`config.mk`:
```
export PLATFORM = ihp-sg13g2
export DESIGN_NAME = top
export DESIGN_NICKNAME = d
export VERILOG_FILES = /design/src/rtl/top.sv
export SDC_FILE = /design/constraint.sdc
export NUM_CORES = 1
export LEC_CHECK = 0
export ABC_CLOCK_PERIOD_IN_PS = 1200
export BUFFER_PORTS_ARGS = -buffer_cell sg13g2_buf_2
export CAP_MARGIN = 10
export CORE_AREA = 18 18 81 84
export CTS_CLUSTER_SIZE = 5
export DETAILED_ROUTE_END_ITERATION = 7
export DIE_AREA = 0 0 99 102
export GPL_TIMING_DRIVEN = 0
export HOLD_SLACK_MARGIN = 0.08
export PLACE_DENSITY = 0.69
export SLEW_MARGIN = 20
export SYNTH_ARGS = -nofsm -noshare
export SYNTH_HDL_FRONTEND = slang
export SYNTH_SLANG_ARGS = --single-unit
```
`constraint.sdc`:
```
create_clock -name clk -period 1.2 [get_ports clk]
set_input_delay 0 -clock clk [delete_from_list [all_inputs] [get_ports clk]]
set_output_delay 0 -clock clk [all_outputs]
set_load 0.01 [all_outputs]
```
`src/rtl/top.sv`:
```
// Push-button conditioner: 2-flop synchroniser, stability-count debounce, edge strobe.
// Define BOTH_EDGES_EN to pulse `edges` on falling as well as rising transitions.
module top #(
  parameter int unsigned DEBOUNCE_CYCLES = 200_000
) (
  input  logic clk,
  input  logic reset_n,
  input  logic noisy,
  output logic debounce,
  output logic edges
);

  localparam int unsigned CW = $clog2(DEBOUNCE_CYCLES);
  localparam logic [CW-1:0] TERM = CW'(DEBOUNCE_CYCLES - 1);

  logic          s1_q, s1_d;
  logic          s2_q, s2_d;
  logic          debounce_q, debounce_d;
  logic          prev_q, prev_d;
  logic [CW-1:0] cnt_q, cnt_d;

  always_comb begin
    s1_d       = noisy;
    s2_d       = s1_q;
    prev_d     = debounce_q;
    debounce_d = debounce_q;
    cnt_d      = '0;
    // Any agreement, including a bounce back, throws away the accumulated count.
    if (s2_q != debounce_q) begin
      if (cnt_q == TERM) begin
        debounce_d = s2_q;
      end else begin
        cnt_d = cnt_q + 1'b1;
      end
    end
  end

  always_ff @(posedge clk or negedge reset_n) begin
    if (!reset_n) begin
      s1_q       <= 1'b0;
      s2_q       <= 1'b0;
      debounce_q <= 1'b0;
      prev_q     <= 1'b0;
      cnt_q      <= '0;
    end else begin
      s1_q       <= s1_d;
      s2_q       <= s2_d;
      debounce_q <= debounce_d;
      prev_q     <= prev_d;
      cnt_q      <= cnt_d;
    end
  end

  assign debounce = debounce_q;

`ifdef BOTH_EDGES_EN
  assign edges = (debounce_q & ~prev_q) | (~debounce_q & prev_q);
`else
  assign edges = debounce_q & ~prev_q;
`endif

endmodule

```
==> results.json, run 1 <==
{
  "fp.dieW_um": 99,
  "fin_nets": 131,
  "grt_remaining_overflow": 0,
  "nWellTaps": 0,
  "portBuffers": 4,
  "whs_ns": 0.219,
  "die-area_um2": 10100,
  "drt_iter0_markers": 69,
  "clockRootBuffer": "buf_2",
  "finalHoldViolCount": 0,
  "clock_sinks": 22,
  "clkPwrFrac": 0.190,
  "synth_seq_cells": 22,
  "drc": 0,
  "path_class": "reg2reg",
  "clock_latency_ns": 0.20,
  "final_area_um2": 2130,
  "grt_pass1_wl_um": 4830,
  "place_hpwl_um": 1950,
  "wl_um": 2770,
  "cts_max_path_buffers": 2,
  "grt_usage": 0.0444,
  "viasPerCell": 6.14,
  "endpoint_kind": "register",
  "postPlaceCellArea_um2": 2010,
  "critPathLaunchType": "register",
  "p_sw_w": 0.000183,
  "synth_nets": 109,
  "die_h_um": 102,
  "cts_tree": "built",
  "combinationalPowerShare": 0.027,
  "antennaDiodeCount": 0,
  "syn-cell-area_um2": 1940,
  "fin_crit_sh": 0.927,
  "grt_pass1_vias": 860,
  "metal3_length_um": 1150,
  "synth_cells": 106,
  "fp-row-count": 17,
  "initial_core_util": 0.483,
  "ys_warn_count": 1,
  "yosysUniqueCellTypes": 25,
  "clk_pin_slew_ns": 0.07,
  "grt_max_degree": 9,
  "arrival_ns": 1.19,
  "core_um2": 4010,
  "p_sw_frac": 0.143,
  "worst_pin_slew_ns": 0.238,
  "p_int_w": 0.00110,
  "ys_seq_area_frac": 0.557,
  "metal2Wirelength_um": 1560,
  "path_max_fanout": 5,
  "r2r_cells": 4,
  "ir_drop_uv": 4130,
  "worstHoldPathCells": 0,
  "rsz0062_at_grt": "false",
  "max-cap-violations": 0,
  "gp_congestion": 0.464,
  "relSlewSlack": 0.905,
  "p_per_area_nw_per_um2": 600,
  "area_delta_synth_final_pct": 10.0,
  "drive_gt1_frac": 0.125,
  "cts-buffers-inserted": 5,
  "critPathRequiredTime_ns": 1.28,
  "total_power_w": 0.00128,
  "p_seq_frac": 0.783,
  "synth_area_per_cell_um2": 18.3,
  "min_period_ns": 1.11,
  "fmax_ghz": 0.899,
  "antenna_found_initial": 0,
  "drtAntennaViolNets": 0,
  "status": "completed",
  "drv_fanout": 0,
  "slew_viol_final": 0,
  "power_leakage_nw": 126,
  "routedWlPerCell_um": 21.6,
  "cts_htree_levels": 2,
  "hold_path.class": "reg2reg",
  "cts_resized": 0,
  "io_pins": 5,
  "wl_metal4_um": 61,
  "fillCellCount": 224,
  "finClkSkew_ns": 0.0115,
  "num_vias": 786,
  "drt_pre_antenna_iters": 4,
  "finalSetupViolCount": 0
}
-- power by group through the flow --
stage	Sequential (W)	Clock (W)	Combinational, W
4_1_cts	0.00100	0.000247	0.0000330
2_1_floorplan	0.00102	0	0.0000111
6_report	0.00100	0.000243	0.0000346
3_5_place_dp	0.00102	0	0.0000293
3_3_place_gp	0.00102	0	0.0000244
5_1_grt	0.000998	0.000286	0.0000387
-- cell families after synthesis --
| logic type | Yosys count | share of synthesized area |
|---|---|---|
| AND/OR/NAND/NOR | 49 | 0.242 |
| flip-flops | 22 | 0.557 |
| AO/OA/AOI/OAI | 13 | 0.0665 |
| XOR/XNOR | 12 | 0.0900 |
| buffers and inverters | 9 | 0.0356 |
| multiplexers | 1 | 0.00937 |
-- sequential cells by signal, indices dropped and copies added, names as in the netlist --
signal and cells:
prev_q 1, s1_q 1, cnt_q 18, s2_q 1, debounce 1
-- path summary, 6_finish.rpt --
kind                       startpoint        end  slack (ns)
max                          cnt_q[6]  cnt_q[17]        0.09
max reg2reg                  cnt_q[6]  cnt_q[17]        0.09
min reg2reg                      s1_q       s2_q        0.22
min                              s1_q       s2_q        0.22
max in group asynchronous     reset_n   cnt_q[0]        0.45
min in group asynchronous     reset_n   debounce        0.45
-- area by class of cell --
| cell class | instances | area [um2] | area share |
|---|---|---|---|
| plain buffers | 2 | 30.8 | 0.0145 |
| clock buffers | 5 | 45.4 | 0.0213 |
| inverters | 7 | 38.1 | 0.0179 |
| clock inverters | 2 | 10.9 | 0.00511 |
| flip-flops and latches | 22 | 1080 | 0.506 |
| repair buffers | 15 | 138 | 0.0647 |
| multi-input cells | 75 | 789 | 0.371 |
-- per-layer routing --
| layer | up-vias | GRT usage | part of all wire |
|---|---|---|---|
| Metal1 | 421 | - | - |
| Metal2 | 351 | 0.114 | 0.56 |
| Metal3 | 14 | 0.0669 | 0.42 |
| Metal4 | 0 | 0.00141 | 0.022 |
| Metal5 | - | 0 | 0 |
-- cell usage in the layout, fill, tap and decap left out --
cell type / count
nor2b_1: 2
a21o_1: 3
or3_1: 1
and2_1: 2
buf_2: 11
buf_8: 1
and3_2: 2
xor2_1: 5
dfrbpq_1: 22
mux2_1: 1
a21oi_1: 6
nand2_1: 5
inv_1: 9
nor2_1: 16
and3_1: 1
and2_2: 1
buf_1: 8
and4_1: 4
dlygate4sd3_1: 2
xnor2_1: 7
nor4_1: 1
nor3_2: 1
nand4_1: 6
nor3_1: 1
o21ai_1: 4
nand3b_1: 1
nand3_1: 5
-- cells in the mapped netlist (all sizes together) --
master,n,area share
xor2,5,0.037
nand4,6,0.034
nand3b,1,0.0066
inv,7,0.020
o21ai,4,0.019
nor4,1,0.0056
a21o,3,0.020
nand2,5,0.019
xnor2,7,0.052
and3,3,0.020
nor3,2,0.013
nor2b,2,0.0094
nand3,5,0.023
and4,4,0.030
a21oi,6,0.028
and2,3,0.015
buf,2,0.016
dfrbpq,22,0.56
nor2,16,0.060
or3,1,0.0066
mux2,1,0.0094
-- stage by stage --
step / utilization / instances / setup WS [ns] / TNS, ns
floorplan: - / 106 / 0.203 / 0
detailed placement: 0.501 / 115 / -0.00428 / -0.00812
global route: 0.531 / 128 / 0.00484 / 0
finish: 0.531 / 128 / 0.0874 / 0
global placement: 0.492 / 110 / 0.0424 / 0
CTS: 0.523 / 125 / 0.0842 / 0
-- critical path, stage by stage, from the launching register on --
cell      delay [ns]
dfrbpq_1        0.25
nand4_1         0.25
nor3_2          0.25
nand4_1         0.15
a21oi_1         0.10
-- what timing repair did --
action | in CTS | in global routing
hold buffers | 1 | 1
endpoints found under the setup margin | 5 | 1
endpoints found under the hold margin | 1 | 2
setup buffers | 2 | 2
pin swaps | 1 | 1
(Power assumes the default switching activity.)
==> run 2: changes to the inputs <==
- BUFFER_PORTS_ARGS: -buffer_cell sg13g2_buf_2 -> not set
- DONT_BUFFER_PORTS: not set -> 1
- PLACE_DENSITY: 0.69 -> 0.67
==> run 2 against run 1 <==
Against the previous run:
- clock skew fell by 0.0054 ns
- via count unchanged
- worst setup slack improved by 0.052 ns
- sequential power hardly changed
- first-iteration DRC count decreased by 48%
- critical path depth is 1 higher
- sequential share of layout area rose by 0.70 points
- clock power barely moved
- utilization shrank 0.72 points
- global-route usage decreased by 0.42 points
==> results.json, run 2 (synthesis gave the netlist of run 1 again) <==
{
  "wl_um": 2720,
  "slew_viol_final": 0,
  "grt_pass1_wl_um": 4460,
  "clock_latency_ns": 0.20,
  "setup_tns_ns": 0,
  "drtAntennaViolNets": 0,
  "cts-buffers-inserted": 5,
  "slowest_delay_ns": 0.25,
  "grt_usage": 0.0403,
  "wl_metal4_um": 35,
  "clock_sinks": 22,
  "cts_tree": "built",
  "finClkSkew_ns": 0.00608,
  "power_leakage_nw": 128,
  "antennaDiodeCount": 0,
  "fmax_ghz": 0.943,
  "gp_congestion": 0.455,
  "grt_max_degree": 23,
  "critical_path.top_delay_family": "simple AND/OR/NAND/NOR gates",
  "endpoint_kind": "register",
  "rsz0062_at_grt": "false",
  "ff2ff_setup_slack_ns": 0.14,
  "fin_crit_sh": 0.883,
  "slowest_stage": "dfrbpq_1",
  "fillCellCount": 222,
  "worst_pin_slew_ns": 0.236,
  "relSlewSlack": 0.906,
  "initial_core_util": 0.483,
  "grt_remaining_overflow": 0,
  "routedWlPerCell_um": 21.9,
  "portBuffers": 0,
  "regMostFlops": "cnt_q",
  "critPathRequiredTime_ns": 1.28,
  "fp.dieW_um": 99,
  "hold_path.class": "in2reg",
  "die-area_um2": 10100,
  "antenna_found_initial": 0,
  "fin_nets": 127,
  "metal2Wirelength_um": 1510,
  "viasPerCell": 6.34,
  "core_um2": 4010,
  "num_vias": 786,
  "crit_chain": "and4_1 -> buf_8 -> nand4_1 -> or3_1 -> a21oi_1",
  "path_class": "reg2reg",
  "drt_iter0_markers": 36,
  "final_area_um2": 2100,
  "fp-row-count": 17,
  "metal3_length_um": 1170,
  "cts_htree_levels": 2,
  "cp_num_buf_inv": 1,
  "drc": 0,
  "cts_max_path_buffers": 2,
  "postPlaceCellArea_um2": 1940,
  "clockRootBuffer": "buf_2",
  "ir_drop_uv": 3750,
  "drive_gt1_frac": 0.105,
  "drt_pre_antenna_iters": 4,
  "max-cap-violations": 0,
  "drv_fanout": 0,
  "arrival_ns": 1.14,
  "io_pins": 5,
  "area_delta_synth_final_pct": 8.53,
  "critPathLaunchType": "register",
  "cts_resized": 0,
  "mostFrequentLayoutCell": "dfrbpq_1",
  "whs_ns": 0.187,
  "finalSetupViolCount": 0,
  "nWellTaps": 0,
  "path_max_fanout": 8,
  "p_per_area_nw_per_um2": 606,
  "grt_pass1_vias": 782,
  "finalHoldViolCount": 0,
  "place_hpwl_um": 1800,
  "die_h_um": 102,
  "clk_pin_slew_ns": 0.06,
  "min_period_ns": 1.06,
  "status": "completed",
  "largest_register_ffs": 18,
  "final_cell_mix": "dfrbpq_1, nor2_1, inv_1"
}
-- run 2: changes by cell type in the layout (fill, tap and decap cells not counted) --
| cell | delta |
|---|---|
| buf_2 | -4 |
| buf_1 | -1 |
| buf_4 | +1 |
-- run 2: final cells by class --
type / count / area [um2] / area share
Buffer: 2 / 30.8 / 0.0147
Clock buffer: 5 / 45.4 / 0.0216
Clock inverter: 2 / 10.9 / 0.00518
Inverter: 7 / 38.1 / 0.0181
Multi-Input combinational cell: 75 / 789 / 0.376
Sequential cell: 22 / 1080 / 0.513
Timing Repair Buffer: 11 / 109 / 0.0518
-- run 2: what timing repair did --
item / in CTS / in global routing
hold endpoints to repair: 23 / 0
setup endpoints to repair: 1 / 1
setup buffers: 1 / 4
hold buffers: 2 / 0
pin swaps: 1 / 2
-- run 2: final timing paths --
path | startpoint | cells past startpoint | endpoint
max | cnt_q[0] | 5 | cnt_q[14]
min | noisy | 1 | s1_q
max reg2reg | cnt_q[0] | 5 | cnt_q[14]
min reg2reg | s1_q | 0 | s2_q
max in group asynchronous | reset_n | 3 | cnt_q[12]
min in group asynchronous | reset_n | 2 | debounce
-- run 2: per-stage QoR --
step | utilization | std cells | total power [W] | worst slack, ns
after detailed placement | 0.485 | 107 | 0.00104 | 0.0100
after global routing | 0.524 | 124 | 0.00131 | 0.0455
after CTS | 0.509 | 117 | 0.00127 | 0.0938
final | 0.524 | 124 | 0.00127 | 0.140
after global placement | 0.483 | 106 | 0.00103 | 0.0275
after floorplan | - | 106 | 0.00103 | 0.203
-- run 2: metal layers --
metal	global-route usage	part of all wire	up-vias
Metal5	0	0	-
Metal4	0.000940	0.013	0
Metal3	0.0632	0.43	9
Metal2	0.101	0.56	363
Metal1	-	-	414
-- run 2: report_power, final --
part | total (W) | internal [W] | switching, W
registers | 0.00100 | 0.000993 | 0.00000739
logic | 0.0000314 | 0.0000118 | 0.0000195
clock network | 0.000242 | 0.0000883 | 0.000154
total | 0.00127 | 0.00109 | 0.000181
-- run 2: worst reg2reg max path, stage delays in order (launching register included) --
cell,delay (ns)
dfrbpq_1,0.25
and4_1,0.19
buf_8,0.09
nand4_1,0.17
or3_1,0.17
a21oi_1,0.07
